The PDK used here is ASAP7 with modified .lib files: the timing, capacitance and power values were changed, while the .lef, .gds and wire RC files are unchanged. All results below are for the modified .lib, and differ from what the original PDK gives.

[src/rtl/truth_table_sweep_if.sv]
// Bundle between the truth-table sweeper and the combinational function block it exercises:
// start handshake, stimulus x/y/w/z, sampled c/d/e, and the captured results.
interface truth_table_sweep_if;
   logic        start;
   logic        x, y, w, z;
   logic        c, d, e;
   logic [3:0]  idx;
   logic        busy;
   logic        done;
   logic [15:0] table_c, table_d, table_e;
   logic [4:0]  ones_c, ones_d, ones_e;

   // master is the sweeper; slave is the environment holding the function block and the requester
   modport master (
      input  start, c, d, e,
      output x, y, w, z, idx, busy, done,
      output table_c, table_d, table_e, ones_c, ones_d, ones_e
   );

   modport slave (
      output start, c, d, e,
      input  x, y, w, z, idx, busy, done,
      input  table_c, table_d, table_e, ones_c, ones_d, ones_e
   );
endinterface

[src/rtl/truth_table_sweep.sv]
// Walks {x,y,w,z} through 0..15, holding each combination SETTLE cycles, and captures c/d/e
// into 16-bit truth-table words plus per-function ones counts. SETTLE must lie in 1..15.
module truth_table_sweep #(
   parameter int unsigned SETTLE = 1
) (
   input logic               clk,
   input logic               rst_n,
   truth_table_sweep_if.master bus
);

   typedef enum logic [1:0] {IDLE, DRIVE, DONE} state_e;

   localparam logic [3:0] SETTLE_LAST = 4'(SETTLE - 1);

   state_e      state_q;
   logic [3:0]  idx_q;
   logic [3:0]  cnt_q;
   logic [3:0]  stim_q;
   logic        busy_q;
   logic        done_q;
   logic [15:0] tab_c_q, tab_d_q, tab_e_q;
   logic [4:0]  ones_c_q, ones_d_q, ones_e_q;

   logic [3:0]  idx_d;
   logic [3:0]  cnt_d;
   logic        sample_d;

   always_comb begin
      idx_d    = idx_q + 4'd1;
      cnt_d    = cnt_q + 4'd1;
      sample_d = (cnt_q == SETTLE_LAST);
   end

   // Leaving DRIVE at idx 15 preempts the increment, so idx never wraps.
   always_ff @(posedge clk or negedge rst_n) begin
      if (!rst_n) begin
         state_q  <= IDLE;
         idx_q    <= 4'd0;
         cnt_q    <= 4'd0;
         stim_q   <= 4'd0;
         busy_q   <= 1'b0;
         done_q   <= 1'b0;
         tab_c_q  <= 16'd0;
         tab_d_q  <= 16'd0;
         tab_e_q  <= 16'd0;
         ones_c_q <= 5'd0;
         ones_d_q <= 5'd0;
         ones_e_q <= 5'd0;
      end else begin
         case (state_q)
            IDLE, DONE: begin
               if (bus.start) begin
                  state_q  <= DRIVE;
                  idx_q    <= 4'd0;
                  cnt_q    <= 4'd0;
                  stim_q   <= 4'd0;
                  busy_q   <= 1'b1;
                  done_q   <= 1'b0;
                  tab_c_q  <= 16'd0;
                  tab_d_q  <= 16'd0;
                  tab_e_q  <= 16'd0;
                  ones_c_q <= 5'd0;
                  ones_d_q <= 5'd0;
                  ones_e_q <= 5'd0;
               end
            end
            DRIVE: begin
               if (sample_d) begin
                  tab_c_q[idx_q] <= bus.c;
                  tab_d_q[idx_q] <= bus.d;
                  tab_e_q[idx_q] <= bus.e;
                  ones_c_q       <= ones_c_q + {4'd0, bus.c};
                  ones_d_q       <= ones_d_q + {4'd0, bus.d};
                  ones_e_q       <= ones_e_q + {4'd0, bus.e};
                  cnt_q          <= 4'd0;
                  if (idx_q == 4'd15) begin
                     state_q <= DONE;
                     stim_q  <= 4'd0;
                     busy_q  <= 1'b0;
                     done_q  <= 1'b1;
                  end else begin
                     idx_q  <= idx_d;
                     stim_q <= idx_d;
                  end
               end else begin
                  cnt_q <= cnt_d;
               end
            end
            default: begin
               state_q <= IDLE;
               busy_q  <= 1'b0;
               done_q  <= 1'b0;
            end
         endcase
      end
   end

   assign bus.x       = stim_q[3];
   assign bus.y       = stim_q[2];
   assign bus.w       = stim_q[1];
   assign bus.z       = stim_q[0];
   assign bus.idx     = idx_q;
   assign bus.busy    = busy_q;
   assign bus.done    = done_q;
   assign bus.table_c = tab_c_q;
   assign bus.table_d = tab_d_q;
   assign bus.table_e = tab_e_q;
   assign bus.ones_c  = ones_c_q;
   assign bus.ones_d  = ones_d_q;
   assign bus.ones_e  = ones_e_q;

endmodule
[src/flat_wrapper.sv]
// flat-port wrapper written by rule: the top's interface ports become plain ports
module truth_table_sweep_flat 
#(
   parameter int unsigned SETTLE = 1
)
  (clk, rst_n, bus_start, bus_c, bus_d, bus_e, bus_x, bus_y, bus_w, bus_z, bus_idx, bus_busy, bus_done, bus_table_c, bus_table_d, bus_table_e, bus_ones_c, bus_ones_d, bus_ones_e);
  truth_table_sweep_if bus_i ();
  input logic clk;
  input logic rst_n;
  input wire logic [$bits(bus_i.start)-1:0] bus_start;
  input wire logic [$bits(bus_i.c)-1:0] bus_c;
  input wire logic [$bits(bus_i.d)-1:0] bus_d;
  input wire logic [$bits(bus_i.e)-1:0] bus_e;
  output wire logic [$bits(bus_i.x)-1:0] bus_x;
  output wire logic [$bits(bus_i.y)-1:0] bus_y;
  output wire logic [$bits(bus_i.w)-1:0] bus_w;
  output wire logic [$bits(bus_i.z)-1:0] bus_z;
  output wire logic [$bits(bus_i.idx)-1:0] bus_idx;
  output wire logic [$bits(bus_i.busy)-1:0] bus_busy;
  output wire logic [$bits(bus_i.done)-1:0] bus_done;
  output wire logic [$bits(bus_i.table_c)-1:0] bus_table_c;
  output wire logic [$bits(bus_i.table_d)-1:0] bus_table_d;
  output wire logic [$bits(bus_i.table_e)-1:0] bus_table_e;
  output wire logic [$bits(bus_i.ones_c)-1:0] bus_ones_c;
  output wire logic [$bits(bus_i.ones_d)-1:0] bus_ones_d;
  output wire logic [$bits(bus_i.ones_e)-1:0] bus_ones_e;
  assign bus_i.start = bus_start;
  assign bus_i.c = bus_c;
  assign bus_i.d = bus_d;
  assign bus_i.e = bus_e;
  assign bus_x = bus_i.x;
  assign bus_y = bus_i.y;
  assign bus_w = bus_i.w;
  assign bus_z = bus_i.z;
  assign bus_idx = bus_i.idx;
  assign bus_busy = bus_i.busy;
  assign bus_done = bus_i.done;
  assign bus_table_c = bus_i.table_c;
  assign bus_table_d = bus_i.table_d;
  assign bus_table_e = bus_i.table_e;
  assign bus_ones_c = bus_i.ones_c;
  assign bus_ones_d = bus_i.ones_d;
  assign bus_ones_e = bus_i.ones_e;
  truth_table_sweep #(.SETTLE(SETTLE)) u_core (.clk(clk), .rst_n(rst_n), .bus(bus_i));
endmodule
[config.mk]
export PLATFORM = asap7
export DESIGN_NAME = truth_table_sweep_flat
export DESIGN_NICKNAME = d
export VERILOG_FILES = /design/src/rtl/truth_table_sweep_if.sv /design/src/rtl/truth_table_sweep.sv /design/src/flat_wrapper.sv
export SDC_FILE = /design/constraint.sdc
export NUM_CORES = 1
export LEC_CHECK = 0
export ABC_AREA = 1
export BUFFER_PORTS_ARGS = -buffer_cell BUFx2_ASAP7_75t_R
export CORE_ASPECT_RATIO = 0.75
export CORE_MARGIN = 1
export CORE_UTILIZATION = 64
export CORNER = TC
export CTS_BUF_LIST = BUFx8_ASAP7_75t_R
export CTS_CLUSTER_DIAMETER = 10
export DETAILED_ROUTE_END_ITERATION = 7
export PLACE_DENSITY = 0.9
export SLEW_MARGIN = 15
export SYNTH_ARGS = -nofsm -noshare
export SYNTH_HDL_FRONTEND = slang
export SYNTH_SLANG_ARGS = --single-unit
export TC_NLDM_LIB_FILES = /design/modified/asap7sc7p5t_AO_RVT_TT_nldm_211120.lib /design/modified/asap7sc7p5t_INVBUF_RVT_TT_nldm_220122.lib /design/modified/asap7sc7p5t_OA_RVT_TT_nldm_211120.lib /design/modified/asap7sc7p5t_SIMPLE_RVT_TT_nldm_211120.lib /design/modified/asap7sc7p5t_SEQ_RVT_TT_nldm_220123.lib
[constraint.sdc]
# times in ps, capacitances in fF
create_clock -name clk -period 770 [get_ports clk]
set_clock_uncertainty 5 [all_clocks]
set_input_delay 77 -clock clk [delete_from_list [all_inputs] [get_ports clk]]
set_output_delay 77 -clock clk [all_outputs]
set_load 2 [all_outputs]
[asap7_excerpts/config.mk]
# Excerpt of asap7/config.mk
# A value set with ?= is a default, which the design's own settings replace.
export DONT_USE_CELLS          = *x1p*_ASAP7* *xp*_ASAP7*
export DONT_USE_CELLS          += SDF* ICG*
export MIN_ROUTING_LAYER       ?= M2
export MIN_CLK_ROUTING_LAYER   ?= M4
export MAX_ROUTING_LAYER       ?= M7
[asap7_excerpts/tech.lef]
# Excerpt of asap7/lef/asap7_tech_1x_201209.lef
LAYER M1
  TYPE ROUTING ;
  DIRECTION VERTICAL ;
  PITCH 0.036 ;
  WIDTH 0.018 ;
END M1
LAYER M2
  TYPE ROUTING ;
  DIRECTION HORIZONTAL ;
  WIDTH 0.018 ;
  PITCH 0.045 0.036 ;
END M2
LAYER M3
  TYPE ROUTING ;
  DIRECTION VERTICAL ;
  PITCH 0.036 ;
  WIDTH 0.018 ;
END M3
LAYER M4
  TYPE ROUTING ;
  DIRECTION HORIZONTAL ;
  PITCH 0.048 ;
  WIDTH 0.024 ;
END M4
LAYER M5
  TYPE ROUTING ;
  DIRECTION VERTICAL ;
  PITCH 0.048 ;
  WIDTH 0.024 ;
END M5
LAYER M6
  TYPE ROUTING ;
  DIRECTION HORIZONTAL ;
  PITCH 0.064 ;
  WIDTH 0.032 ;
END M6
LAYER M7
  TYPE ROUTING ;
  DIRECTION VERTICAL ;
  PITCH 0.064 ;
  WIDTH 0.032 ;
  TYPE ROUTING ;
  DIRECTION VERTICAL ;
END M7
# Excerpt of asap7/lef/asap7sc7p5t_28_R_1x_220121a.lef
SITE asap7sc7p5t
  CLASS CORE ;
  SIZE 0.054 BY 0.270 ;
END asap7sc7p5t
[asap7_excerpts/setRC.tcl]
# Excerpt of asap7/setRC.tcl
# Resistance in kohm and capacitance in fF, per um of wire. Final timing uses extracted values instead.
set_layer_rc -layer M2 -resistance 4.62311E-02 -capacitance 1.84542E-01
set_layer_rc -layer M3 -resistance 3.63251E-02 -capacitance 1.53955E-01
set_layer_rc -layer M4 -resistance 2.03083E-02 -capacitance 1.89434E-01
set_layer_rc -layer M5 -resistance 1.93005E-02 -capacitance 1.71593E-01
set_layer_rc -layer M6 -resistance 1.18619E-02 -capacitance 1.76146E-01
set_layer_rc -layer M7 -resistance 1.25311E-02 -capacitance 1.47030E-01
set_wire_rc -signal -resistance 3.23151E-02 -capacitance 1.73323E-01
set_wire_rc -clock -resistance 5.13971E-02 -capacitance 1.44549E-01
[asap7_excerpts/modified/cells.lib]
/* Modified .lib (not the original ASAP7 values) */
/* Excerpt of the modified library that the flow read. It holds, for a selection of cell families,
   the type with the most instances after synthesis (run 1). It also covers part of the worst setup
   path after synthesis (run 1). Delay tables are given for some arcs of that path, cut to the rows
   and columns near its slews and loads. Of an arc's conditions, only those that set its delay on
   the path are kept. The other tables are samples, cut to their first index points. Units and
   nominal conditions, the same in each file, are given once. Other cells, attributes and tables are
   omitted. */
/* /design/modified/asap7sc7p5t_AO_RVT_TT_nldm_211120.lib (modified) */
library (asap7sc7p5t_AO_RVT_TT_nldm_211120) {
  delay_model : table_lookup;
  capacitive_load_unit (1,ff);
  leakage_power_unit : "1pW";
  time_unit : "1ps";
  voltage_unit : "1V";
  input_threshold_pct_fall : 50;
  input_threshold_pct_rise : 50;
  nom_voltage : 0.7;
  output_threshold_pct_fall : 50;
  output_threshold_pct_rise : 50;
  slew_lower_threshold_pct_fall : 10;
  slew_lower_threshold_pct_rise : 10;
  slew_upper_threshold_pct_fall : 90;
  slew_upper_threshold_pct_rise : 90;
  lu_table_template (delay_template_7x7_x1) {
    variable_1 : input_net_transition;
    variable_2 : total_output_net_capacitance;
  }
  cell (AO21x1_ASAP7_75t_R) {
    area : 0.08748;
    leakage_power () {
      value : 75.2265;
    }
    pin (Y) {
      direction : output;
      function : "(A1 * A2) + (B)";
    }
    pin (A1) {
      direction : input;
      capacitance : 0.539344;
    }
    pin (A2) {
      direction : input;
      capacitance : 0.552919;
    }
    pin (B) {
      direction : input;
      capacitance : 0.553615;
    }
  }
  cell (AOI21x1_ASAP7_75t_R) {
    area : 0.11664;
    pin (Y) {
      direction : output;
      function : "(!A1 * !B) + (!A2 * !B)";
      timing () {
        related_pin : "A2";
        timing_sense : negative_unate;
        timing_type : combinational;
        cell_rise (delay_template_7x7_x1) {
          index_1 ("5, 10");
          index_2 ("0.36, 0.72, 1.44");
          values ( \
            "6.34771, 7.38245, 9.4194", \
            "7.3476, 8.36978, 10.4319" \
          );
        }
      }
    }
    pin (A1) {
      direction : input;
      capacitance : 1.07914;
    }
    pin (A2) {
      direction : input;
      capacitance : 0.93439;
    }
    pin (B) {
      direction : input;
      capacitance : 1.10034;
    }
  }
}
/* /design/modified/asap7sc7p5t_INVBUF_RVT_TT_nldm_220122.lib (modified) */
library (asap7sc7p5t_INVBUF_RVT_TT_nldm_211120) {
  lu_table_template (delay_template_7x7_x1) {
    variable_1 : input_net_transition;
    variable_2 : total_output_net_capacitance;
  }
  cell (BUFx3_ASAP7_75t_R) {
    area : 0.08748;
    leakage_power () {
      value : 180.08;
    }
    pin (Y) {
      direction : output;
      function : "A";
    }
    pin (A) {
      direction : input;
      capacitance : 0.642182;
    }
  }
  cell (BUFx6f_ASAP7_75t_R) {
    area : 0.1458;
    pin (Y) {
      direction : output;
      function : "A";
      timing () {
        related_pin : "A";
        timing_sense : positive_unate;
        timing_type : combinational;
        cell_fall (delay_template_7x7_x1) {
          index_1 ("10, 20, 40");
          index_2 ("5.76, 11.52");
          values ( \
            "23.3254, 27.7332", \
            "27.4703, 31.8786", \
            "34.6347, 39.1962" \
          );
        }
      }
    }
    pin (A) {
      direction : input;
      capacitance : 1.22693;
    }
  }
  cell (INVx1_ASAP7_75t_R) {
    area : 0.04374;
    leakage_power () {
      value : 30.1837;
    }
    pin (Y) {
      direction : output;
      function : "!A";
    }
    pin (A) {
      direction : input;
      capacitance : 0.626127;
    }
  }
  cell (INVx3_ASAP7_75t_R) {
    area : 0.0729;
    pin (Y) {
      direction : output;
      function : "!A";
      timing () {
        related_pin : "A";
        timing_sense : negative_unate;
        timing_type : combinational;
        cell_rise (delay_template_7x7_x1) {
          index_1 ("20, 40, 80");
          index_2 ("2.88, 5.76, 11.52");
          values ( \
            "17.154, 23.2436, 33.5719", \
            "23.2322, 31.558, 43.9296", \
            "31.4116, 42.8535, 60.0394" \
          );
        }
      }
    }
    pin (A) {
      direction : input;
      capacitance : 1.78453;
    }
  }
}
/* /design/modified/asap7sc7p5t_OA_RVT_TT_nldm_211120.lib (modified) */
library (asap7sc7p5t_OA_RVT_TT_nldm_211120) {
  lu_table_template (delay_template_7x7_x1) {
    variable_1 : input_net_transition;
    variable_2 : total_output_net_capacitance;
  }
  power_lut_template (power_template_7x7_x1) {
    variable_1 : input_transition_time;
    variable_2 : total_output_net_capacitance;
  }
  cell (OAI21x1_ASAP7_75t_R) {
    area : 0.11664;
    leakage_power () {
      value : 92.4561;
    }
    pin (Y) {
      direction : output;
      function : "(!A1 * !A2) + (!B)";
      timing () {
        related_pin : "B";
        timing_sense : negative_unate;
        timing_type : combinational;
        when : "(!A1 * A2)";
        cell_fall (delay_template_7x7_x1) {
          index_1 ("20, 40");
          index_2 ("0.72, 1.44, 2.88");
          values ( \
            "9.68604, 11.7049, 15.1109", \
            "12.4632, 15.1659, 19.5488" \
          );
        }
      }
      internal_power () {
        related_pin : "B";
        when : "(!A1 * A2)";
        rise_power (power_template_7x7_x1) {
          index_1 ("5, 10, 20");
          index_2 ("0.72, 1.44, 2.88");
          values ( \
            "0.41482, 0.419275, 0.426434", \
            "0.402737, 0.410806, 0.413739", \
            "0.397486, 0.399844, 0.409147" \
          );
        }
      }
    }
    pin (A1) {
      direction : input;
      capacitance : 1.17914;
    }
    pin (A2) {
      direction : input;
      capacitance : 1.00965;
    }
    pin (B) {
      direction : input;
      capacitance : 1.32573;
    }
  }
}
/* /design/modified/asap7sc7p5t_SIMPLE_RVT_TT_nldm_211120.lib (modified) */
library (asap7sc7p5t_SIMPLE_RVT_TT_nldm_211120) {
  lu_table_template (delay_template_7x7_x1) {
    variable_1 : input_net_transition;
    variable_2 : total_output_net_capacitance;
  }
  power_lut_template (power_template_7x7_x1) {
    variable_1 : input_transition_time;
    variable_2 : total_output_net_capacitance;
  }
  cell (AND2x2_ASAP7_75t_R) {
    area : 0.08748;
    leakage_power () {
      value : 77.8887;
    }
    pin (Y) {
      direction : output;
      function : "(A * B)";
      timing () {
        related_pin : "A";
        timing_sense : positive_unate;
        timing_type : combinational;
        cell_rise (delay_template_7x7_x1) {
          index_1 ("5, 10, 20");
          index_2 ("1.44, 2.88, 5.76");
          values ( \
            "16.6784, 19.7538, 25.0972", \
            "17.718, 20.7842, 26.1481", \
            "19.6994, 22.7604, 28.1106" \
          );
        }
      }
    }
    pin (A) {
      direction : input;
      capacitance : 0.362494;
    }
    pin (B) {
      direction : input;
      capacitance : 0.394741;
    }
  }
  cell (NAND2x1_ASAP7_75t_R) {
    area : 0.08748;
    leakage_power () {
      value : 84.849;
    }
    pin (Y) {
      direction : output;
      function : "(!A) + (!B)";
      internal_power () {
        related_pin : "B";
        rise_power (power_template_7x7_x1) {
          index_1 ("5, 10");
          index_2 ("0.72, 1.44, 2.88");
          values ( \
            "0.135726, 0.141126, 0.145499", \
            "0.130387, 0.134617, 0.13951" \
          );
        }
      }
    }
    pin (A) {
      direction : input;
      capacitance : 0.871361;
    }
    pin (B) {
      direction : input;
      capacitance : 0.871491;
    }
  }
  cell (NAND2x2_ASAP7_75t_R) {
    area : 0.1458;
    pin (Y) {
      direction : output;
      function : "(!A) + (!B)";
      timing () {
        related_pin : "B";
        timing_sense : negative_unate;
        timing_type : combinational;
        cell_fall (delay_template_7x7_x1) {
          index_1 ("20, 40, 80");
          index_2 ("2.88, 5.76, 11.52");
          values ( \
            "9.69046, 13.0533, 19.0388", \
            "12.4584, 17.0367, 24.0372", \
            "15.7411, 21.9955, 31.6257" \
          );
        }
      }
    }
    pin (A) {
      direction : input;
      capacitance : 1.6914;
    }
    pin (B) {
      direction : input;
      capacitance : 1.79478;
    }
  }
  cell (NOR2x1_ASAP7_75t_R) {
    area : 0.08748;
    leakage_power () {
      value : 40.2108;
    }
    pin (Y) {
      direction : output;
      function : "(!A * !B)";
      timing () {
        related_pin : "B";
        timing_sense : negative_unate;
        timing_type : combinational;
        cell_rise (delay_template_7x7_x1) {
          index_1 ("10, 20");
          index_2 ("0.72, 1.44");
          values ( \
            "11.4619, 15.0207", \
            "14.4879, 18.6737" \
          );
        }
      }
    }
    pin (A) {
      direction : input;
      capacitance : 0.781061;
    }
    pin (B) {
      direction : input;
      capacitance : 0.7934;
    }
  }
  cell (OR4x1_ASAP7_75t_R) {
    area : 0.10206;
    leakage_power () {
      value : 40.8604;
    }
    pin (Y) {
      direction : output;
      function : "(A) + (B) + (C) + (D)";
      timing () {
        related_pin : "A";
        timing_sense : positive_unate;
        timing_type : combinational;
        cell_rise (delay_template_7x7_x1) {
          index_1 ("5, 10");
          index_2 ("0.72, 1.44, 2.88");
          values ( \
            "13.7664, 16.8934, 22.8329", \
            "15.4952, 18.6075, 24.5524" \
          );
        }
      }
    }
    pin (A) {
      direction : input;
      capacitance : 0.429246;
    }
    pin (B) {
      direction : input;
      capacitance : 0.397336;
    }
    pin (C) {
      direction : input;
      capacitance : 0.394399;
    }
    pin (D) {
      direction : input;
      capacitance : 0.408407;
    }
  }
  cell (TIEHIx1_ASAP7_75t_R) {
    area : 0.04374;
    leakage_power () {
      value : 0.587478;
    }
    pin (H) {
      direction : output;
      function : "1";
    }
  }
  cell (XOR2x2_ASAP7_75t_R) {
    area : 0.16038;
    leakage_power () {
      value : 203.401;
    }
    pin (Y) {
      direction : output;
      function : "(A * !B) + (!A * B)";
      timing () {
        related_pin : "A";
        timing_sense : positive_unate;
        timing_type : combinational;
        when : "!B";
        cell_rise (delay_template_7x7_x1) {
          index_1 ("5, 10");
          index_2 ("1.44, 2.88");
          values ( \
            "23.7412, 27.7677", \
            "24.9845, 29.0082" \
          );
        }
      }
    }
    pin (A) {
      direction : input;
      capacitance : 0.810337;
    }
    pin (B) {
      direction : input;
      capacitance : 0.855387;
    }
  }
}
/* /design/modified/asap7sc7p5t_SEQ_RVT_TT_nldm_220123.lib (modified) */
library (asap7sc7p5t_SEQ_RVT_TT_nldm_220123) {
  lu_table_template (delay_template_7x7) {
    variable_1 : input_net_transition;
    variable_2 : total_output_net_capacitance;
  }
  power_lut_template (passive_power_template_7x1) {
    variable_1 : input_transition_time;
  }
  cell (DFFASRHQNx1_ASAP7_75t_R) {
    area : 0.37908;
    leakage_power () {
      value : 187.561;
    }
    pin (QN) {
      direction : output;
      function : "IQN";
      timing () {
        related_pin : "CLK";
        timing_sense : non_unate;
        timing_type : rising_edge;
        cell_fall (delay_template_7x7) {
          index_1 ("5, 10, 20");
          index_2 ("0.72, 1.44, 2.88");
          values ( \
            "61.2101, 68.0156, 78.6428", \
            "63.2125, 70.0337, 80.6661", \
            "67.1407, 73.9638, 84.5983" \
          );
        }
      }
    }
    pin (CLK) {
      direction : input;
      capacitance : 0.342545;
      internal_power () {
        when : "(!D * !RESETN * !SETN * !QN)";
        rise_power (passive_power_template_7x1) {
          index_1 ("5, 10, 20");
          values ( \
            "0.301726, 0.298442, 0.292928" \
          );
        }
      }
    }
    pin (D) {
      direction : input;
      capacitance : 0.415642;
    }
    pin (RESETN) {
      direction : input;
      capacitance : 0.547445;
    }
    pin (SETN) {
      direction : input;
      capacitance : 0.798793;
    }
    ff (IQN,IQNN) {
      clear : "!SETN";
      clocked_on : "CLK";
      next_state : "!D";
      preset : "!RESETN";
    }
  }
}
Results with the modified .lib:
# Word level (Yosys, flattened, before mapping)
# Index checks and enable logic that the tools add are counted.
# op_classes
n_shift,0
n_eq_ne,7
muxes,40
div,0
n_lt_le_gt_ge,2
mul,0
bitwise_logic,0
add_sub_neg,5
n_reduce_logical,9
# op_table
cell,n
$pmux W16 S2,3
$mux W16,4
$bwmux W16,3
$pmux W5 S2,3
$mux W4,6
$pmux W4 S2,3
$mux W5,4
$add A5 B1 Y5,3
$add A4 B1 Y4 const B,2
$mux W1,7
$mux W2,3
$reduce_and A3 Y1,2
$lt A4 B5 Y1 const B,1
$demux W1 S4,1
$eq A4 B4 Y1 const B,1
$ge A4 B1 Y1 const B,1
$logic_not A4 Y1,1
$ne A2 B1 Y1 const B,2
$ne A2 B2 Y1 const B,2
$pmux W1 S2,2
$pmux W2 S2,1
$reduce_and A4 Y1,1
$eq A2 B1 Y1 const B,1
$eq A2 B2 Y1 const B,1
other kinds (5),5
# totals
output_inout_bits,73
rom_bits,0
latchBits,0
elab_cells,75
ramBits,0
inputBits,6
regBits,79
mem_count,0

# Logic depth before layout (Yosys ltp)
# Gate-level depths: netlist (run 1).
# depth
depth_word,7
ltp_mapped,9
depth_no_buf,7

# Worst setup path before layout (run 1)
# OpenSTA, ideal clock, no wires.
# synth_path
path_kind,register -> register
start,"register, netlist name u_core.bus.busy"
end,register u_core.ones_d_q[4] (netlist: u_core.bus.ones_d[4])
required_ps,737.7
setup_ps,27.3
slack_ps,506.6
stages_incl_launch_ff,10
path_buffers,2
t_arrival_ps,231.0
synth_period_minus_slack_ps,263.4
cell_sequence,DFFASRHQNx1 -> INVx3 -> NAND2x2 -> NAND2x2 -> OAI21x1 -> BUFx6f -> BUFx6f -> NOR2x1 -> NAND2x1 -> AOI21x1
# synth_lines
element,line,text
end signal: assignment,truth_table_sweep.sv:73,"ones_d_q <= ones_d_q + {4'd0, bus.d};"
end: declaration,truth_table_sweep.sv:22,"logic [4:0] ones_c_q, ones_d_q, ones_e_q;"

# The excerpt's cells in the synthesized netlist (run 1)
# synth_cells_by_type
cell,n,total_area_um2
OAI21x1,104,12.131
DFFASRHQNx1,77,29.189
INVx1,77,3.368
NAND2x1,64,5.599
NOR2x1,43,3.762
AO21x1,16,1.400
AND2x2,14,1.225
AOI21x1,11,1.283
BUFx3,6,0.525
BUFx6f,4,0.583
XOR2x2,3,0.481
NAND2x2,2,0.292
INVx3,2,0.146
OR4x1,1,0.102
TIEHIx1,1,0.044
types not in the excerpt (10),40,4.724
all cells,465,64.852

# Worst setup path after synthesis (run 1), arc by arc
# OpenSTA, ideal clock, no wires.
# synth_path_start
path_kind,register -> register
launch_clk_at_ps,0.0
# synth_path_arcs
cell,arc,edges,in_slew_ps,fanout,load_fF,arc_delay_ps
DFFASRHQNx1,CLK to QN,rise to fall,0.0,2,2.62,74.7
INVx3,A to Y,fall to rise,42.5,3,4.22,27.7
NAND2x2,B to Y,rise to fall,31.6,5,5.93,15.5
NAND2x2,B to Y,fall to rise,19.3,4,3.61,13.3
OAI21x1,B to Y,rise to fall,21.6,2,2.43,14.4
BUFx6f,A to Y,fall to fall,18.0,10,8.12,28.4
BUFx6f,A to Y,fall to fall,16.4,10,8.19,27.8
NOR2x1,B to Y,fall to rise,16.4,1,0.87,14.2
NAND2x1,B to Y,rise to fall,17.1,1,0.93,7.6
AOI21x1,A2 to Y,fall to rise,8.9,1,0.42,7.3
# synth_path_end
t_arrival_ps,231.0
required_ps,737.7
slack_ps,506.6

Results with the modified .lib:
==> results of run 1 <==
flip-flops by register name, indices dropped and copies added, names as in the netlist:
| name | cells |
|---|---|
| u_core.bus.table_c | 16 |
| u_core.bus.table_d | 16 |
| u_core.bus.table_e | 16 |
| u_core.bus.ones_c | 5 |
| u_core.bus.ones_d | 5 |
| u_core.bus.ones_e | 5 |
| u_core.bus.idx | 4 |
| u_core.cnt_q | 4 |
| u_core.stim_q | 4 |
| u_core.bus.busy | 1 |
| u_core.bus.done | 1 |
cell families after synthesis:
group | Yosys count
XOR/XNOR | 3
other | 1
AND/OR/NAND/NOR | 145
flip-flops | 77
AO/OA/AOI/OAI | 133
buffers and inverters | 106
synthesized netlist by cell type, drive strengths merged:
master       n  share of area, %
OR4          1              0.16
OAI21      104                19
AO32         1              0.18
NOR2        43               5.8
NAND3       15               3.7
OA21         1              0.16
XOR2         3              0.74
OR2          1              0.13
BUF         22               3.7
OR3          1              0.13
DFFASRHQN   77                45
AND3         4              0.54
NAND2       66               9.1
AO21        16               2.2
AND2        14               1.9
TIEHI        1             0.067
INV         84               5.9
AOI21       11               2.0
through the flow:
stage                     hold WS [ps]  cells
after floorplan                   47.2    541
after global placement            57.1    661
after detailed placement          57.8    663
after CTS                         32.4    678
after global routing              31.6    678
final                             33.6    678
path summary, 6_finish.rpt:
path / start / end / slack, ps / cells after the start
max in group asynchronous: rst_n / u_core.bus.table_d[15] / 642 / 2
worst min register to register: u_core.stim_q[0] / u_core.stim_q[0] / 58 / 1
worst max-delay path: u_core.bus.busy / u_core.bus.ones_c[1] / 268 / 7
min in group asynchronous: rst_n / u_core.bus.table_c[7] / 47 / 2
worst min-delay path: bus_c / u_core.bus.ones_c[0] / 34 / 3
worst max register to register: u_core.bus.busy / u_core.bus.ones_c[1] / 268 / 7
layer usage:
metal	up-vias	track usage, %	part of all wire [%]
M5	0	3.16	3.6
M1	1664	-	-
M3	321	22.0	50
M4	58	3.68	12
M6	0	0	0
M7	-	0	0
M2	2407	25.0	34
critical path: stages (launching register included):
cell         delay, ps
DFFASRHQNx1         82
INVx3               24
NAND2x2             41
OAI21x1            115
INVx2               94
BUFx12              71
AOI21x1             11
AND2x2              18
cell type report:
| type | count | area [um^2] |
|---|---|---|
| Inverter | 84 | 3.81 |
| Tie cell | 77 | 3.37 |
| Fill cell | 459 | 21.0 |
| Clock inverter | 6 | 0.277 |
| Tap cell | 62 | 1.81 |
| Sequential cell | 77 | 29.2 |
| Clock buffer | 9 | 1.57 |
| Timing Repair Buffer | 82 | 6.30 |
| Multi-Input combinational cell | 281 | 29.4 |
power by group:
group | switching (mW) | internal [mW]
combinational | 0.243 | 0.113
sequential | 0.0266 | 0.181
clock | 0.0329 | 0.0332
total | 0.302 | 0.328
==> metrics, run 1 <==
status complete, no violations; largest family of logic cells by synthesized area compound AO/OA/AOI/OAI gates; Simple-Gate Fraction of Synth Area 21.4%; share of cells above drive strength 1 19.5%; chip height 10.7 um; Compound-Gate Fraction of Synth Area 23.2%; global-route wire length before repair 2020 um; gate count after technology mapping 465; Reg clk slew, reported paths 16 ps; Clock Tree Root BUFx8; DR WL M3 614 um; M4 wire len 145 um; WS Path Type reg2reg; Clock Tree Buf Depth 2; CP Capture Type flop; # hold bufs at CTS 0; pwr dens 8310 nW/um^2; # IOs 79; gr usage total 11.0%; Starting Density 67.0%; num rows 31; most frequent cells in the layout OAI21x1, INVx1, BUFx2; via count 4,450; Initial DRC Count 77; Post-CTS Resized 0; Final Critical Period 502 ps; vias per inst 6.56; Mapped Avg Cell Area 0.139 um^2; post-route clock period utilization 65.2%; Setup Viol. Count Final 0; adder-cell share of the synthesized area 0%; fin. max-slew vios 0; Antenna diodes 0; setup bufs post-CTS 0; antenna-violating nets left 0; Num Clock Sinks 77; P&R area growth vs syn 16.8%; drc violations 0; DIE WIDTH 13.6 um; Unique masters post-synth 25; total core area 96.7 um^2; total grt overflow 0; largest net degree at the start of global routing 78; pre-CTS setup slack 279 ps; die area 146 um^2; endpoints failing hold 0; Finished Core Util 78.3%; PnR Total Power 0.630 mW; M2 WL 419 um; nets 618; final non-filler cell area 75.7 um^2; Total Neg Setup Slack 0 ps; most common cell after layout, fill and taps aside OAI21x1; Post-DP Area 73.9 um^2; WP data required 809 ps; Leak Pwr 38.1 nW; unrepaired setup endpoints after global routing false; dpl hpwl 943 um; Placer Congestion 0.532; Max Cap Violations 0; CTS tree built; Ys Warns 1; Initial DRT Pass Iterations 4; IO Port Bufs 78; final worst slack 268 ps; Seq/Total Area, Yosys 45.0%; fmax 1990 MHz; Netlist Area Pre-Place 64.9 um^2; Num CTS Buffers 9; IR Drop Worst-Case VDD 2490 uV; drt total wl 1220 um; CP Launch Type flop; Worst Hold Class in2reg; number of global-route vias before repair 4,170; Worst Max-Slew Pin Slew 244 ps; clock latency on the worst-skew pair 62 ps; #FFs+latches synth 77; critical path fanouts, max 32; H-Tree Depth 3; XOR/XNOR share of the synthesized area 0.742%; Routed wire per std cell 1.80 um; Worst slew margin 23.7%; Worst Path Arrival 541 ps
Note: power is estimated with default switching activity, not from simulation.
==> inputs of run 2 (changes only) <==
Settings changed: CORE_UTILIZATION 64 to 59, PLACE_DENSITY 0.9 to 0.84.
Clock period 770 ps to 510 ps, I/O delays scaled along.
Results with the modified .lib:
==> run 2 against run 1 <==
Count of clock-buffer cells in the layout grew 2. First-iteration DRC count rose by 25%. Fmax increased by 28%. Critical path depth is the same. Sequential share of layout area about the same. Non-clock buffer count decreased by 2. Via count increased by 0.20%. Worst setup slack worse by 150 ps. Sequential power is 50% higher. Routed wire length is 3.2% lower. Sequential cell count stayed put. Worst hold slack worse by 25 ps. Critical path type unchanged. Largest power group unchanged.
==> metrics, run 2 (synthesis results as in run 1) <==
status complete, no violations (unchanged); DIE WIDTH 14.1 um (was 13.6 um); nets 616 (was 618); Max Cap Violations 0 (unchanged); pre-CTS setup slack 124 ps (was 279 ps); Reg clk slew, reported paths 16 ps (about the same); dpl hpwl 878 um (was 943 um); num rows 33 (was 31); M4 Resource Use GR 4.27% (was 3.68%); worst path cell trace INVx3 -> NAND2x2 -> INVx3 -> NAND2x1 -> INVx1 -> NAND3x1 -> NAND2x1 (was INVx3 -> NAND2x2 -> OAI21x1 -> INVx2 -> BUFx12 -> AOI21x1 -> AND2x2); M3 Use GR 18.7% (was 22.0%); CP top delay family simple AND/OR/NAND/NOR gates (was buffers and inverters); Total Neg Setup Slack 0 ps (unchanged); P&R area growth vs syn 16.9% (was 16.8%); CP max stage cell DFFASRHQNx1 (was OAI21x1); Placer Congestion 0.556 (was 0.532); Largest stage delay, worst path 79 ps (was 115 ps); Setup Viol. Count Final 0 (unchanged); final worst slack 119 ps (was 268 ps); Starting Density 60.4% (was 67.0%); Crit path buffers/inverters 3 (unchanged); M2 usage in global routing 21.6% (was 25.0%); # hold bufs at CTS 0 (unchanged); gr usage total 9.52% (was 11.0%); drc violations 0 (unchanged); Num CTS Buffers 9 (unchanged); most frequent cells in the layout OAI21x1, INVx1, BUFx2 (unchanged); unrepaired setup endpoints after global routing false (unchanged); WP data required 560 ps (was 809 ps); post-route insts no fill 681 (was 678); Final Critical Period 391 ps (was 502 ps); CP Capture Type flop (unchanged); Post-CTS Resized 0 (unchanged); WS Path Type reg2reg (unchanged); total grt overflow 0 (unchanged); Finished Core Util 70.7% (was 78.3%); Initial DRC Count 96 (was 77); Num Clock Sinks 77 (unchanged); die area 156 um^2 (was 146 um^2); global-route wire length before repair 1920 um (was 2020 um); GRT Max-Usage Layer M2 (unchanged); via count 4,459 (was 4,450); placed cell count 665 (was 663); largest net degree at the start of global routing 65 (was 78); Worst slew margin 18.8% (was 23.7%); Worst Path Arrival 441 ps (was 541 ps); critical path fanouts, max 32 (unchanged); drt total wl 1180 um (was 1220 um); CP Launch Type flop (unchanged); fin. max-slew vios 0 (unchanged); IR Drop Worst-Case VDD 4050 uV (was 2490 uV); Initial DRT Pass Iterations 3 (was 4); CP startpoint u_core.bus.busy (unchanged); fmax 2560 MHz (was 1990 MHz); # IOs 79 (unchanged); most common cell after layout, fill and taps aside OAI21x1 (unchanged); Worst Hold Class in2reg (unchanged); chip height 11.1 um (was 10.7 um); antenna-violating nets left 0 (unchanged); hold path start bus_c (unchanged); worst r2r src u_core.bus.busy (unchanged); Leak Pwr 37.8 nW (was 38.1 nW); Clock Tree Buf Depth 2 (unchanged); H-Tree Depth 3 (unchanged); Clock Tree Root BUFx8 (unchanged); post-route clock period utilization 76.6% (was 65.2%); Worst Max-Slew Pin Slew 260 ps (was 244 ps); CTS tree built (unchanged); clock latency on the worst-skew pair 62 ps (about the same); number of global-route vias before repair 4,051 (was 4,170); share of cells above drive strength 1 19.7% (was 19.5%); setup bufs post-CTS 0 (unchanged); endpoints failing hold 0 (unchanged); total core area 107 um^2 (was 96.7 um^2); IO Port Bufs 78 (unchanged); Routed wire per std cell 1.74 um (was 1.80 um); Antenna diodes 0 (unchanged); pwr dens 12,600 nW/um^2 (was 8310 nW/um^2); vias per inst 6.55 (was 6.56)
run 2: cell type report:
type	count	area, um^2
fillers	563	31.5
clock buffers	11	1.92
well taps	66	1.92
multi-input cells	281	29.4
clock inverters	5	0.262
repair buffers	80	5.92
inverters	84	3.82
tie cells	77	3.37
flip-flops and latches	77	29.2
run 2: path summary, 6_finish.rpt:
check | to | slack (ps) | depth (start not counted)
min reg2reg | u_core.bus.ones_c[0] | 56 | 1
min in group asynchronous | u_core.bus.table_e[5] | 15 | 1
max | u_core.bus.table_e[1] | 119 | 7
max in group asynchronous | u_core.bus.idx[3] | 346 | 2
min | u_core.bus.ones_c[0] | 8 | 3
max reg2reg | u_core.bus.table_e[1] | 119 | 7
run 2: power breakdown:
part,total [mW],switching [mW],internal [mW]
Clock,0.114,0.0530,0.0606
Combinational,0.529,0.365,0.164
Sequential,0.312,0.0381,0.274
run 2: metrics by stage:
| step | total power [mW] | area [um^2] | hold slack (ps) |
|---|---|---|---|
| final | 0.954 | 75.8 | 8.35 |
| after global routing | 0.991 | 75.8 | 7.66 |
| after CTS | 0.959 | 75.8 | 7.68 |
| after detailed placement | 0.847 | 73.6 | 56.4 |
| after global placement | 0.839 | 73.6 | 56.1 |
| after floorplan | 0.766 | 68.2 | 21.2 |
run 2: routing by layer:
layer | share of wire (%) | vias to the layer above | routed length (um)
M7 | 0 | - | 0
M1 | - | 1661 | -
M4 | 14 | 53 | 167
M2 | 35 | 2400 | 416
M6 | 0 | 0 | 0
M3 | 48 | 345 | 564
M5 | 3.0 | 0 | 35
run 2: worst register-to-register path, stage by stage (launching register included):
cell,delay [ps]
DFFASRHQNx1,79
INVx3,21
NAND2x2,55
INVx3,56
NAND2x1,76
INVx1,60
NAND3x1,23
NAND2x1,9
==> inputs of run 3 (changes only) <==
Settings changed: ABC_AREA 1 to 0.
Clock period 510 ps to 360 ps, I/O delays scaled along.
Results with the modified .lib:
==> run 3 against run 2 <==
Sequential share of layout area grew 0.28 points. Sequential power rose by 44%. Die area is 0.55% lower. Area after synthesis decreased by 0.65%. Register-to-register slack worse by 56 ps. Cell count increased by 1.3%. Utilization shrank 0.20 points. First-iteration DRC count up 15%.
==> metrics, run 3 <==
status complete, no violations (unchanged); XOR/XNOR share of the synthesized area 0.747% (was 0.742%); share of cells above drive strength 1 30.9% (was 19.7%); Seq/Total Area, Yosys 45.3% (was 45.0%); CP top delay family buffers and inverters (was simple AND/OR/NAND/NOR gates); largest family of logic cells by synthesized area simple AND/OR/NAND/NOR gates (was compound AO/OA/AOI/OAI gates); Num Clock Sinks 77 (unchanged); Ys Warns 1 (unchanged); drt total wl 1450 um (was 1180 um); clock latency on the worst-skew pair 63 ps (was 62 ps); CP Capture Type output port (was flop); filler cell count 554 (was 563); CTS tree built (unchanged); post-route clock period utilization 90.9%; fmax 3060 MHz; die area 155 um^2 (was 156 um^2); M3 Use GR 22.2% (was 18.7%); Simple-Gate Fraction of Synth Area 29.3% (was 21.4%); worst r2r src u_core.cnt_q[1] (was u_core.bus.busy); Crit path buffers/inverters 2 (was 3); R2R Setup Slk 63 ps (was 119 ps); vias per inst 7.45 (was 6.55); Max Cap Violations 0 (unchanged); Routed wire per std cell 2.10 um (was 1.74 um); Clock Tree Root BUFx8 (unchanged); Num CTS Buffers 9 (unchanged); final non-filler cell area 75.3 um^2 (was 75.8 um^2); top cells by count, synth INVx1, DFFASRHQNx1, AND2x2, AND4x1, AO21x1 (was OAI21x1, DFFASRHQNx1, INVx1, NAND2x1, NOR2x1); Final Critical Period 327 ps; Worst Max-Slew Pin Slew 160 ps (was 260 ps); Setup Viol. Count Final 0 (unchanged); #FFs+latches synth 77 (unchanged); Placer Congestion 0.598 (was 0.556); Leak Pwr 37.1 nW (was 37.8 nW); worst path cell trace INVx1 -> BUFx2 (was INVx3 -> NAND2x2 -> INVx3 -> NAND2x1 -> INVx1 -> NAND3x1 -> NAND2x1); WP data required 319 ps (was 560 ps); Initial DRT Pass Iterations 4 (was 3); M2 usage in global routing 27.8% (was 21.6%); Synth top area share 45.3% (was 45.0%); dpl hpwl 1020 um (was 878 um); Antenna diodes 0 (unchanged); most frequent cell after synthesis INVx1 (was OAI21x1); largest net degree at the start of global routing 50 (was 65); unrepaired setup endpoints after global routing false (unchanged); drc violations 0 (unchanged); worst hold slack 4.57 ps (was 8.35 ps); Worst Hold Class in2async (was in2reg); num rows 33 (unchanged); ranking of synthesized cells by area DFFASRHQNx1, AND4x1, AND2x2, AO21x1, INVx1 (was DFFASRHQNx1, OAI21x1, NAND2x1, NOR2x1, INVx1); Worst Path Arrival 286 ps (was 441 ps); total grt overflow 0 (unchanged); Post-DP Area 73.1 um^2 (was 73.6 um^2); critical path fanouts, max 11 (was 32); M4 Resource Use GR 3.91% (was 4.27%); Reg clk slew, reported paths 16 ps (about the same); Worst slew margin 50.1% (was 18.8%); global-route wire length before repair 2320 um (was 1920 um); Initial DRC Count 110 (was 96); setup bufs post-CTS 0 (unchanged); IO Port Bufs 78 (unchanged); DIE WIDTH 14.1 um (about the same); M4 wire len 232 um (was 167 um); leading area contributor after synthesis DFFASRHQNx1 (unchanged); # IOs 79 (unchanged); Main synth FF type DFFASRHQNx1 (unchanged); Unique masters post-synth 32 (was 25); pwr dens 14,800 nW/um^2 (was 12,600 nW/um^2); Starting Density 60.3% (was 60.4%); Netlist Area Pre-Place 64.4 um^2 (was 64.9 um^2); endpoints failing hold 0 (unchanged); M2 WL 485 um (was 416 um); IR Drop Worst-Case VDD 3590 uV (was 4050 uV); Compound-Gate Fraction of Synth Area 13.7% (was 23.2%); worst r2r path cells 5 (was 7); nets 625 (was 616); chip height 11.1 um (about the same); worst reg2reg endpoint u_core.bus.idx[2] (was u_core.bus.table_e[1]); P&R area growth vs syn 16.8% (was 16.9%); ys async rst share 100% (unchanged); GRT Max-Usage Layer M2 (unchanged); gate count after technology mapping 483 (was 465); WS Path Type reg2out (was reg2reg); fin. max-slew vios 0 (unchanged); gr usage total 11.5% (was 9.52%); Largest stage delay, worst path 106 ps (was 79 ps); adder-cell share of the synthesized area 0% (unchanged); most frequent cells in the layout INVx1, BUFx2, DFFASRHQNx1, TIEHIx1, AND2x2 (was OAI21x1, INVx1, BUFx2); Total Neg Setup Slack 0 ps (unchanged); PnR Total Power 1.12 mW (was 0.954 mW); CP Launch Type flop (unchanged); antenna-violating nets left 0 (unchanged); CP max stage cell DFFASRHQNx1 (unchanged); number of global-route vias before repair 4,688 (was 4,051); Clock Tree Buf Depth 2 (unchanged); H-Tree Depth 3 (unchanged); DR WL M3 687 um (was 564 um); via count 5,141 (was 4,459); Mapped Avg Cell Area 0.133 um^2 (was 0.139 um^2); total core area 107 um^2 (about the same)
-- run 3: cell types whose count changed after synthesis, moves of 15 or more --
cell / change
OAI21x1: -102
NAND2x1: -53
NAND3x1: -15
NOR2x1: -35
AND4x1: +55
BUFx2: +30
OR4x1: +15
AND2x2: +42
AO21x1: +34
-- run 3: worst register-to-register path: cells and delay by family, from the launching register on --
kind	cells	stage delay [ps]
flops	1	85
compound gates	1	18
simple gates	3	118
buf+inv	1	51
-- run 3: power breakdown --
part	leakage, nW	switching [mW]	internal, mW
Sequential	7.78	0.0577	0.392
Clock	2.24	0.0747	0.0788
Combinational	27.1	0.281	0.233
-- run 3: cell families after synthesis --
group	after synthesis
flops	77
simple gates	193
buf+inv	123
compound gates	86
other cells	1
xor+xnor	3
-- run 3: worst max path at each step --
| stage | start | endpoint | slack, ps | cells past startpoint |
|---|---|---|---|---|
| floorplan | u_core.cnt_q[0] | u_core.bus.idx[1] | 78 | 6 |
| global placement | u_core.bus.idx[3] | u_core.bus.idx[2] | 68 | 4 |
| detailed placement | u_core.bus.idx[3] | u_core.bus.idx[2] | 57 | 4 |
| CTS | u_core.bus.idx[3] | bus_idx[3] | 10 | 2 |
| global route | u_core.bus.idx[2] | bus_idx[2] | 27 | 2 |
| finish | u_core.bus.idx[2] | bus_idx[2] | 33 | 2 |
-- run 3: per-stage QoR --
stage / util, % / setup slack [ps] / instances
2_1_floorplan: - / 77.9 / 559
3_3_place_gp: 68.4 / 67.8 / 672
5_1_grt: 70.5 / 27.2 / 690
3_5_place_dp: 68.4 / 57.5 / 672
6_report: 70.5 / 32.8 / 690
4_1_cts: 70.5 / 10.5 / 690
-- run 3: metal layers --
metal  vias to the layer above  share of wire, %
M7                           -                 0
M1                        1863                 -
M2                        2734                33
M6                           0                 0
M3                         487                47
M5                           0               3.2
M4                          57                16
-- run 3: area by class of cell --
class / instances / area (um^2) / area share [%]
clock buffer: 10 / 1.75 / 2.32
clock inverter: 6 / 0.306 / 0.407
inverter: 79 / 3.50 / 4.65
multi-input combinational: 282 / 28.2 / 37.5
sequential: 77 / 29.2 / 38.8
tap: 66 / 1.92 / 2.56
tie: 77 / 3.37 / 4.47
timing repair buffer: 93 / 7.03 / 9.34
-- run 3: repair_timing --
action	CTS	global route
endpoints found under the setup margin	0	1
hold endpoints to repair	39	0
hold buffers	2	0
resized for setup	0	1
